`src/rtl/alu_pkg.sv`:
```
// Shared definitions for the ALU sharing arbiter: ALUCtl codes,
// opcode width and the sequencer state encoding.
package alu_pkg;

    localparam int unsigned OP_W = 4;

    localparam logic [OP_W-1:0] ALU_ADD  = 4'd0;
    localparam logic [OP_W-1:0] ALU_SUB  = 4'd1;
    localparam logic [OP_W-1:0] ALU_SLL  = 4'd2;
    localparam logic [OP_W-1:0] ALU_SLT  = 4'd3;
    localparam logic [OP_W-1:0] ALU_SLTU = 4'd4;
    localparam logic [OP_W-1:0] ALU_XOR  = 4'd5;
    localparam logic [OP_W-1:0] ALU_SRL  = 4'd6;
    localparam logic [OP_W-1:0] ALU_SRA  = 4'd7;
    localparam logic [OP_W-1:0] ALU_OR   = 4'd8;
    localparam logic [OP_W-1:0] ALU_AND  = 4'd9;
    localparam logic [OP_W-1:0] ALU_BNE  = 4'd10;
    localparam logic [OP_W-1:0] ALU_BLT  = 4'd11;
    localparam logic [OP_W-1:0] ALU_BGE  = 4'd12;
    localparam logic [OP_W-1:0] ALU_BLTU = 4'd13;
    localparam logic [OP_W-1:0] ALU_BGEU = 4'd14;

    typedef enum logic [1:0] {
        ST_IDLE = 2'd0,
        ST_EXEC = 2'd1,
        ST_RESP = 2'd2
    } arb_state_t;

endpackage

```
`src/rtl/rr_pick.sv`:
```
// Combinational requester picker: returns a one-hot grant, its index and
// an any-valid flag. Default is round-robin starting at ptr; with
// ALU_ARB_FIXED_PRIO_EN defined the lowest asserted index wins and ptr
// is ignored.
module rr_pick
    import alu_pkg::*;
#(
    parameter int unsigned NREQ = 2,
    parameter int unsigned IDW  = $clog2(NREQ)
) (
    input  logic [NREQ-1:0] valid,
    input  logic [IDW-1:0]  ptr,
    output logic [NREQ-1:0] grant,
    output logic [IDW-1:0]  idx,
    output logic            any
);

`ifdef ALU_ARB_FIXED_PRIO_EN
    logic unused_ptr;
    assign unused_ptr = ^ptr;
`endif

    // Scan requesters in priority order and take the first valid one
    always_comb begin
        int unsigned j;
        grant = '0;
        idx   = '0;
        any   = 1'b0;
        j     = 0;
        for (int unsigned k = 0; k < NREQ; k++) begin
`ifdef ALU_ARB_FIXED_PRIO_EN
            j = k;
`else
            j = (32'(ptr) + k) % NREQ;
`endif
            if (!any && valid[j]) begin
                any      = 1'b1;
                grant[j] = 1'b1;
                idx      = IDW'(j);
            end
        end
    end

endmodule

```
`src/rtl/alu_share_arb.sv`:
```
// Shares one single-cycle ALU among NREQ requesters. One operation is in
// flight at a time: IDLE arbitrates and latches the request, EXEC presents
// the registered operands to the ALU and captures its outputs, RESP holds
// the response until the owning requester accepts it.
// Optional macro: ALU_ARB_FIXED_PRIO_EN selects fixed lowest-index priority
// instead of round-robin.
module alu_share_arb
    import alu_pkg::*;
#(
    parameter  int unsigned WIDTH = 32,
    parameter  int unsigned NREQ  = 2,
    localparam int unsigned IDW   = $clog2(NREQ)
) (
    input  logic                  clk,
    input  logic                  rst,
    input  logic [NREQ-1:0]       req_valid,
    output logic [NREQ-1:0]       req_ready,
    input  logic [OP_W*NREQ-1:0]  req_op,
    input  logic [WIDTH*NREQ-1:0] req_a,
    input  logic [WIDTH*NREQ-1:0] req_b,
    output logic [NREQ-1:0]       rsp_valid,
    input  logic [NREQ-1:0]       rsp_ready,
    output logic [WIDTH-1:0]      rsp_result,
    output logic                  rsp_zero,
    output logic [IDW-1:0]        rsp_id,
    output logic [WIDTH-1:0]      alu_src_a,
    output logic [WIDTH-1:0]      alu_src_b,
    output logic [OP_W-1:0]       alu_ctl,
    input  logic [WIDTH-1:0]      alu_result,
    input  logic                  alu_zero
);

    arb_state_t       state, state_n;
    logic [OP_W-1:0]  op_q;
    logic [WIDTH-1:0] a_q, b_q, res_q;
    logic             zero_q;
    logic [IDW-1:0]   id_q;
    logic [IDW-1:0]   rr_ptr;
    logic [NREQ-1:0]  pick_grant;
    logic [IDW-1:0]   pick_idx;
    logic             pick_any;
    logic             req_fire, rsp_fire;

    rr_pick #(
        .NREQ (NREQ),
        .IDW  (IDW)
    ) u_pick (
        .valid (req_valid),
        .ptr   (rr_ptr),
        .grant (pick_grant),
        .idx   (pick_idx),
        .any   (pick_any)
    );

    // Next-state and handshake decode; req_ready is suppressed during reset
    // so no request is accepted on a reset edge
    always_comb begin
        state_n   = state;
        req_ready = '0;
        rsp_valid = '0;
        req_fire  = 1'b0;
        rsp_fire  = 1'b0;
        unique case (state)
            ST_IDLE: begin
                if (!rst && pick_any) begin
                    req_ready = pick_grant;
                    req_fire  = 1'b1;
                    state_n   = ST_EXEC;
                end
            end
            ST_EXEC: state_n = ST_RESP;
            ST_RESP: begin
                rsp_valid[id_q] = 1'b1;
                if (rsp_ready[id_q]) begin
                    rsp_fire = 1'b1;
                    state_n  = ST_IDLE;
                end
            end
            default: state_n = ST_IDLE;
        endcase
    end

    // State register
    always_ff @(posedge clk) begin
        if (rst) state <= ST_IDLE;
        else     state <= state_n;
    end

    // Operand latch on request handshake, ALU capture at the end of EXEC
    always_ff @(posedge clk) begin
        if (rst) begin
            op_q   <= ALU_ADD;
            a_q    <= '0;
            b_q    <= '0;
            id_q   <= '0;
            res_q  <= '0;
            zero_q <= 1'b0;
        end else begin
            if (req_fire) begin
                op_q <= req_op[OP_W*pick_idx +: OP_W];
                a_q  <= req_a[WIDTH*pick_idx +: WIDTH];
                b_q  <= req_b[WIDTH*pick_idx +: WIDTH];
                id_q <= pick_idx;
            end
            if (state == ST_EXEC) begin
                res_q  <= alu_result;
                zero_q <= alu_zero;
            end
        end
    end

`ifdef ALU_ARB_FIXED_PRIO_EN
    assign rr_ptr = '0;
`else
    // Round-robin pointer moves just past the requester that was served
    always_ff @(posedge clk) begin
        if (rst) begin
            rr_ptr <= '0;
        end else if (rsp_fire) begin
            if (id_q == IDW'(NREQ - 1)) rr_ptr <= '0;
            else                        rr_ptr <= id_q + IDW'(1);
        end
    end
`endif

    assign alu_src_a  = a_q;
    assign alu_src_b  = b_q;
    assign alu_ctl    = op_q;
    assign rsp_result = res_q;
    assign rsp_zero   = zero_q;
    assign rsp_id     = id_q;

endmodule

```
`config.mk`:
```
export PLATFORM = ihp-sg13g2
export DESIGN_NAME = alu_share_arb
export DESIGN_NICKNAME = d
export VERILOG_FILES = /design/src/rtl/alu_pkg.sv /design/src/rtl/rr_pick.sv /design/src/rtl/alu_share_arb.sv
export SDC_FILE = /design/constraint.sdc
export NUM_CORES = 1
export LEC_CHECK = 0
export BUFFER_PORTS_ARGS = -buffer_cell sg13g2_buf_2
export CAP_MARGIN = 10
export CORE_UTILIZATION = 40
export DETAILED_ROUTE_END_ITERATION = 7
export GPL_TIMING_DRIVEN = 0
export PLACE_DENSITY = 0.7
export REMOVE_ABC_BUFFERS = 1
export SETUP_SLACK_MARGIN = 0.02
export SYNTH_ARGS = -nofsm -noshare
export SYNTH_HDL_FRONTEND = slang
export SYNTH_SLANG_ARGS = --single-unit
export TNS_END_PERCENT = 50
```
`constraint.sdc`:
```
create_clock -name clk -period 0.82 [get_ports clk]
set_input_delay 0 -clock clk [delete_from_list [all_inputs] [get_ports clk]]
set_output_delay 0 -clock clk [all_outputs]
set_load 0.01 [all_outputs]
```
---- Word-level counts from Yosys, hierarchy flattened ----
Index checks and enable logic that the tools add are counted.
storage, ports and cells
  register bits ........................... 105
  output and inout bits ................... 106
  word-level logic and storage cells ...... 62
  bits of input ports ..................... 175
cells by class
  equality and inequality tests ........... 4
  shift-type cells ........................ 3
  reduce and logical (&&, ||, !) cells .... 9
  $add $sub $neg .......................... 2
  multiplexer cells ....................... 29
  $lt $le $gt $ge ......................... 6
  bitwise gates (word level) .............. 1
operator list
  cell                   count
  $shiftx A64 B7 Y32     2
  $mux W1                18
  $mux W2                7
  $shiftx A8 B4 Y4       1
  $lt A1 B2 Y1 const B   3
  $pmux W2 S3            1
  $logic_and A1 B1 Y1    5
  $ne A2 B2 Y1 const B   2
  $demux W1 S1           3
  $ge A1 B1 Y1 const B   3
  $add A1 B1 Y1 const B  2
  $eq A2 B1 Y1 const B   1
  $eq A2 B2 Y1 const B   1
  $logic_not A1 Y1       2
  $logic_not A2 Y1       1
  $or A2 B2 Y2           1
  $reduce_and A2 Y1      1

---- Depth between registers and ports, before layout ----
Gate-level depths: netlist of run 1.
  word-level depth ........................ 9
  mapped depth ............................ 8
  mapped depth without buffers ............ 5

---- Modules after synthesis ----
A second synthesis of run 1 with hierarchy kept.
second synthesis, totals
  cell total of the unflattened synthesis .. 566
  area total of the unflattened synthesis .. 10,369.3 sq um
modules (own cells, without submodules)
  module         area each (sq um)  cells each  seq. area each (sq um)  times used
  alu_share_arb  10,320.3           560         5,143.8                 1
  rr_pick        49.0               6           0.0                     1

---- Worst setup path after synthesis of run 1 ----
Ideal clock, no wire load.
  path kind ............................... reg-to-reg
  start point ............................. register rr_ptr
  end point ............................... register a_q[0], in the netlist alu_src_a[0]
  period minus slack after synthesis ...... 868 ps
  setup time .............................. 138 ps
  arrival time ............................ 730 ps
  buffers on the path ..................... 3
  cell stages (with the launch flop) ...... 8
  data required time ...................... 682 ps
  slack ................................... -48 ps
  path through ............................ dfrbpq_1 > nand2b_1 > and2_1 > buf_8 > buf_16 > buf_16 > nand2_1 > a221oi_1
between the ends
  cells in the longest elaborated chain, start to end .. 9
  elaborated cells on any way between the ends .. 15
  classes of those cells .................. add/sub: 1; shift: 1; mux: 10; reduce/logical: 3
ends and longest elaborated chain
  item                                                        line                  source
  from (decl)                                                 alu_share_arb.sv:38   logic [IDW-1:0] rr_ptr;
  from (signal assigned)                                      alu_share_arb.sv:121  else rr_ptr <= id_q + IDW'(1);
  branches (longest 9 deep; another with $shiftx A64 B7 Y32)  --
  to (signal assigned)                                        alu_share_arb.sv:101  a_q <= req_a[WIDTH*pick_idx +: WIDTH];
  to (decl)                                                   alu_share_arb.sv:35   logic [WIDTH-1:0] a_q, b_q, res_q;
Several ways; the timed one is not identified. The select of a mux whose other input is x is not followed.
A chain may end at the register's enable or synchronous reset.

---- Worst setup path in the final report of run 1 ----
  start point ............................. register state[0]
  end point ............................... register b_q[2], in the netlist alu_src_b[2]
between the ends
  cells in the longest elaborated chain, start to end .. 2
ends and longest elaborated chain
  item                    line                  source
  from (decl)             alu_share_arb.sv:33   arb_state_t state, state_n;
  from (signal assigned)  alu_share_arb.sv:86   else state <= state_n;
  $logic_not A2 Y1        alu_share_arb.sv:63   unique case (state)
  $mux W1                 alu_share_arb.sv:63
  to (signal assigned)    alu_share_arb.sv:102  b_q <= req_b[WIDTH*pick_idx +: WIDTH];
  to (decl)               alu_share_arb.sv:35
No other way between the ends.

==> results of run 1 <==
[sequential cells by signal (all words and copies together), names as in the netlist]
signal,flops
rsp_id,1
alu_ctl,4
alu_src_b,32
state,2
rr_ptr,1
rsp_result,32
alu_src_a,32
rsp_zero,1
[tightest hold or removal path: cells and delay by family]
family                 cells  cell delay (ps)
buffers and inverters      3              310
AOI/OAI and AO/OA          1               30
[placed cells by master (no fill, tap or decap)]
master / Yosys / final
a21oi_1: 103 / 60
a21oi_2: 1 / 44
a221oi_1: 68 / 68
and2_1: 2 / 1
and2_2: 0 / 1
and3_1: 1 / 1
buf_1: 12 / 20
buf_16: 8 / 57
buf_2: 7 / 291
buf_4: 12 / 9
buf_8: 13 / 26
dfrbpq_1: 105 / 102
dfrbpq_2: 0 / 3
dlygate4sd3_1: 0 / 172
inv_1: 70 / 77
inv_8: 0 / 1
nand2_1: 136 / 108
nand2_2: 1 / 29
nand2b_1: 4 / 4
nand2b_2: 1 / 1
nor2_1: 3 / 2
nor2_2: 0 / 1
nor2b_1: 3 / 2
nor2b_2: 0 / 1
nor3_2: 1 / 1
o21ai_1: 3 / 3
tiehi: 1 / 105
[what timing repair did]
item                                    4_1_cts  5_1_grt
gates resized for setup                     261       52
pin swaps                                    66       39
endpoints found under the setup margin      106      108
hold buffers                                172        0
setup buffers                                27        6
hold endpoints to repair                    103        0
[metrics by stage]
step                TNS, ps  instances
global route         -32040       1190
floorplan            -76000        608
finish               -24620       1190
global placement    -177840        888
detailed placement   -74500        966
CTS                  -18860       1184
[cells by family after synthesis]
logic type / Yosys count / synth area share, %
AND/OR/NAND/NOR: 152 / 11.87
buffers and inverters: 123 / 14.34
AO/OA/AOI/OAI: 175 / 20.36
flip-flops: 105 / 53.35
other: 1 / 0.07527
[layer usage]
layer | routed length [µm] | global-route usage [%] | share of wire, %
Metal2 | 19310 | 35.74 | 50
Metal3 | 15670 | 19.56 | 41
Metal4 | 3413 | 1.614 | 8.9
Metal5 | 60 | 0 | 0.16
[cell type report]
class	instances	area (µm²)
Timing Repair Buffer	558	8174
Sequential cell	105	5149
Fill cell	762	4645
Multi-Input combinational cell	327	3453
Tie cell	105	762.0
Clock buffer	17	749.3
Inverter	71	399.2
Clock inverter	7	38.10
[power groups by stage]
stage          combinational (W)  clock, W  sequential, W
6_report                 0.00349   0.00451        0.00765
5_1_grt                  0.00367   0.00475        0.00767
4_1_cts                  0.00314   0.00455        0.00762
3_5_place_dp             0.00169         0        0.00768
3_3_place_gp             0.00163         0        0.00767
2_1_floorplan           0.000643         0        0.00774
[worst paths after layout]
path              cells after the start  slack (ps)                          end                         from
setup / recovery                     10        -450    alu_src_b[2]$_SDFFE_PP0P_        state[0]$_SDFFE_PP0P_
hold / removal                        4          70          rsp_id$_SDFFE_PP0P_                          rst
setup reg to reg                     10        -450    alu_src_b[2]$_SDFFE_PP0P_        state[0]$_SDFFE_PP0P_
hold reg to reg                       2         300  rsp_result[30]$_SDFFE_PP0P_  rsp_result[30]$_SDFFE_PP0P_
==> impl_metrics.py, run 1 <==
metrics = {
    "sta": {
        "max_freq_mhz": 787.4,
        "layout_setup_ws_ps": -450.1,
        "period_share_pct": 154.9,
        "clock_skew_ps": 8.744,
        "drv_fanout": 1,
        "period_minus_slack_ps": 1270,
        "rsz0062_at_grt": "yes",
        "tightestPinTransition_ps": 224.7,
        "hold_viol": 0,
        "finalSetupViolCount": 96,
        "whs_ps": 71.20,
        "finalMaxSlewViolations": 0,
        "relSlewSlack_pct": 91.04,
    },
    "layout": {
        "area_delta_synth_final_pct": 94.20,
        "final_core_util_pct": 80.12,
        "drive_above_1_share_pct": 39.08,
        "nets": 1360,
        "antenna_cells": 0,
        "final_area_um2": 18720,
    },
    "pwr": {
        "vdd.ir_drop.worst_v": 0.03340,
        "p_sw_share_pct": 20.18,
        "power.density_nw_per_um2": 835.8,
        "power_w": 0.01565,
        "pwr-share-seq_pct": 48.9,
        "power.switching_w": 0.003158,
        "p_leak_nw": 536.7,
        "p_clk_share_pct": 28.8,
        "pwr-share-comb_pct": 22.3,
        "p_int_w": 0.01249,
    },
    "worst_setup_path": {
        "path_class": "reg2reg",
        "crit_arrival_ps": 1430,
        "worstPathRequired_ps": 980,
        "crit_path_cell_trace": "nor3_2, nand2b_2, buf_2, buf_8, buf_16, buf_16, buf_16, buf_16, a21oi_1, a221oi_1",
        "critPathBufInv": 6,
        "critical_path.most_common_cell": "buf_16",
        "critPathMaxStageDelay_ps": 200,
        "critPathSlowestCell": "dfrbpq_2",
        "crit_fanout": 8,
        "endpoint_kind": "register",
        "cpLargestDelayFamily": "buffers and inverters",
        "worst_setup_path_start_kind": "register",
    },
    "synthesis": {
        "synth_commonest_cells": "136 x nand2_1, 105 x dfrbpq_1, 103 x a21oi_1",
        "ys_warn_count": 1,
        "yosysMostFrequentCell": "nand2_1",
        "synth_top_area_share_pct": 53.35,
        "syn_area_um2": 9642,
        "synth.area.top_cells": "dfrbpq_1 53%, a221oi_1 10%, nand2_1 10%",
        "ys_ff_latch": 105,
        "synth_top_cell_by_area": "dfrbpq_1",
        "syn_area_per_cell_um2": 17.34,
        "ys_seq_area_share_pct": 53.35,
        "netlist_instances": 556,
        "synth.distinct_cells": 22,
        "synth_top_flop_cell": "dfrbpq_1",
    },
    "clocking": {
        "root_buffer": "buf_8",
        "worstSkewPairLatency_ps": 300,
        "h-tree-depth": 4,
        "clkTransAtPathRegs_ps": 30,
        "cts.sinks": 105,
        "clk_path_buf_depth": 2,
        "cts_buffers": 17,
        "tritoncts": "built",
    },
    "drt": {
        "num_vias": 6827,
        "initialDrtViolationCount": 604,
        "drc": 0,
        "routed_wl_um": 38460,
        "wl_per_cell_um": 32.32,
        "ant_nets": 0,
        "via_per_inst": 5.737,
        "dr.pass1.iters": 5,
    },
    "placed_design": {
        "hpwl_um": 22200,
        "post-place-ws_ps": -1188,
        "io_buffers": 280,
        "placed_area_um2": 12510,
        "gp_congestion": 0.6125,
    },
    "floorplan": {
        "coreArea_um2": 23370,
        "n_tap_cell": 0,
        "num_rows": 40,
        "io-pin-count": 281,
        "die-area_um2": 36200,
        "die_h_um": 190.3,
        "start_util_pct": 41.26,
        "fp.dieW_um": 190.3,
    },
    "grt": {
        "grt_usage_pct": 13.73,
        "first_global_vias": 6769,
        "grt_pass1_wl_um": 54610,
        "grt_max_degree": 17,
        "antenna_found_initial": 0,
        "overflow": 0,
    },
    "outcome": {
        "status": "complete, but fails checks",
        "violations": "fanout limit, setup timing",
    },
    "job": {
        "drv_cap": 0,
    },
    "hold_path": {
        "min_path_type": "in2reg",
    },
}
No activity file was read; power rests on OpenSTA's default activity.
==> run 2, diff against run 1 <==
--- a/config.mk
+++ b/config.mk
@@ -7,10 +7,12 @@
 export LEC_CHECK = 0
 export BUFFER_PORTS_ARGS = -buffer_cell sg13g2_buf_2
 export CAP_MARGIN = 10
+export CORE_MARGIN = 20
 export CORE_UTILIZATION = 40
 export DETAILED_ROUTE_END_ITERATION = 7
 export GPL_TIMING_DRIVEN = 0
 export PLACE_DENSITY = 0.7
+export RECOVER_POWER = 25
 export REMOVE_ABC_BUFFERS = 1
 export SETUP_SLACK_MARGIN = 0.02
 export SYNTH_ARGS = -nofsm -noshare
==> run 2 against run 1 <==
Net effect: the flow still finishes with violations (fanout limit, setup timing); register-to-register slack better by 90 ps; count of clock-buffer cells in the layout unchanged; clock skew down 5.5 ps; clock power down 1%; die area up 5.3%; wire length up 0.35%; critical path type unchanged; largest cell class unchanged.
==> impl_metrics.py, run 2 (same netlist as run 1, synthesis figures left out) <==
metrics = {
    "outcome": {
        "violations": "fanout limit, setup timing",
        "status": "complete, but fails checks",
    },
    "pwr": {
        "pwr-share-comb_pct": 21.7,
        "p_leak_nw": 543.9,
        "power.density_nw_per_um2": 839.4,
        "p_int_w": 0.01237,
        "pwr-share-seq_pct": 49.4,
        "p_sw_share_pct": 20.04,
        "p_clk_share_pct": 28.9,
        "power_w": 0.01547,
        "power.switching_w": 0.003099,
        "vdd.ir_drop.worst_v": 0.01781,
    },
    "worst_setup_path": {
        "r2r_setup_slack_ps": -360,
        "crit_arrival_ps": 1320,
        "critPathSlowestCell": "dfrbpq_2",
        "critPathMaxStageDelay_ps": 190,
        "path_class": "reg2reg",
        "worst_setup_path_start_kind": "register",
        "crit_path_cell_trace": "nor3_2, nand2b_2, buf_2, buf_8, buf_2, buf_16, buf_16, a221oi_1",
        "crit_fanout": 8,
        "endpoint_kind": "register",
        "worstPathRequired_ps": 960,
    },
    "sta": {
        "finalSetupViolCount": 109,
        "finalMaxSlewViolations": 0,
        "layout_setup_ws_ps": -359.6,
        "relSlewSlack_pct": 91.72,
        "clock_skew_ps": 3.202,
        "hold_viol": 0,
        "rsz0062_at_grt": "yes",
        "max_freq_mhz": 847.8,
        "period_share_pct": 143.9,
        "whs_ps": 17.22,
        "drv_fanout": 1,
        "tightestPinTransition_ps": 207.5,
        "period_minus_slack_ps": 1180,
    },
    "job": {
        "drv_cap": 0,
    },
    "floorplan": {
        "num_rows": 40,
        "io-pin-count": 281,
        "n_tap_cell": 0,
        "fp.dieW_um": 195.3,
        "die-area_um2": 38120,
        "coreArea_um2": 23440,
        "start_util_pct": 41.13,
        "die_h_um": 195.3,
    },
    "grt": {
        "grt_usage_pct": 12.65,
        "grt_pass1_wl_um": 53140,
        "antenna_found_initial": 0,
        "grt_max_degree": 17,
        "overflow": 0,
        "first_global_vias": 6722,
    },
    "layout": {
        "final_cell_mix": "269 x buf_2, 171 x dlygate4sd3_1, 105 x tiehi",
        "final_common_cell": "buf_2",
        "nets": 1359,
        "antenna_cells": 0,
        "drive_above_1_share_pct": 37.51,
        "area_delta_synth_final_pct": 91.10,
        "final_core_util_pct": 78.60,
        "final_area_um2": 18430,
        "fin_cells": 1189,
    },
    "drt": {
        "wl_per_cell_um": 32.46,
        "drc": 0,
        "initialDrtViolationCount": 571,
        "via_per_inst": 5.632,
        "ant_nets": 0,
        "routed_wl_um": 38590,
        "dr.pass1.iters": 4,
        "num_vias": 6697,
    },
    "placed_design": {
        "io_buffers": 280,
        "hpwl_um": 22950,
        "gp_congestion": 0.6326,
        "placed_area_um2": 12510,
        "dpl.cell_count": 966,
    },
    "clocking": {
        "worstSkewPairLatency_ps": 300,
        "h-tree-depth": 4,
        "clkTransAtPathRegs_ps": 30,
        "cts.sinks": 105,
        "root_buffer": "buf_8",
        "cts_buffers": 17,
        "tritoncts": "built",
        "clk_path_buf_depth": 2,
    },
    "hold_path": {
        "min_path_type": "in2reg",
    },
}
[run 2: worst max-delay path, delay by kind of cell, from the launching register on]
kind                   cells  cell delay, ps
AND/OR/NAND/NOR            2             200
flip-flops                 1             190
AO/OA/AOI/OAI              1             170
buffers and inverters      5             460
[run 2: repair_timing]
| item | 4_1_cts | 5_1_grt |
|---|---|---|
| hold buffers | 171 | 0 |
| hold endpoints to repair | 103 | 0 |
| resized for setup | 237 | 74 |
| setup buffers | 25 | 12 |
| pin swaps | 67 | 45 |
| endpoints found under the setup margin | 108 | 109 |
[run 2: routing by layer]
| layer | vias up | wire length, µm | track usage [%] |
|---|---|---|---|
| Metal3 | 326 | 16290 | 18.72 |
| Metal1 | 3140 | - | - |
| Metal5 | - | 12 | 0 |
| Metal4 | 4 | 2290 | 0.7537 |
| Metal2 | 3227 | 20000 | 32.84 |
[run 2: cell type report]
cell class	instances	area, µm²
Inverter	71	401.0
Tie cell	105	762.0
Clock buffer	17	749.3
Sequential cell	105	5149
Clock inverter	7	38.10
Multi-Input combinational cell	327	3482
Fill cell	824	5017
Timing Repair Buffer	557	7844
[run 2: power groups by stage]
| stage | registers, W | logic (W) | clock network (W) |
|---|---|---|---|
| 2_1_floorplan | 0.00774 | 0.000643 | 0 |
| 3_3_place_gp | 0.00767 | 0.00163 | 0 |
| 3_5_place_dp | 0.00768 | 0.00170 | 0 |
| 4_1_cts | 0.00762 | 0.00304 | 0.00453 |
| 5_1_grt | 0.00767 | 0.00353 | 0.00471 |
| 6_report | 0.00764 | 0.00336 | 0.00446 |
[run 2: final timing paths]
check / depth (start not counted) / end / startpoint
setup / recovery: 8 / alu_src_b[24]$_SDFFE_PP0P_ / state[0]$_SDFFE_PP0P_
hold / removal: 3 / rsp_result[8]$_SDFFE_PP0P_ / rst
setup reg to reg: 8 / alu_src_b[24]$_SDFFE_PP0P_ / state[0]$_SDFFE_PP0P_
hold reg to reg: 2 / rsp_result[11]$_SDFFE_PP0P_ / rsp_result[11]$_SDFFE_PP0P_
[run 2: through the flow]
stage          setup WS [ps]  setup TNS, ps
4_1_cts               -363.9         -18420
2_1_floorplan         -865.2         -76000
3_3_place_gp           -2060        -176030
5_1_grt               -419.0         -27710
3_5_place_dp           -1139         -72450
6_report              -359.6         -21360
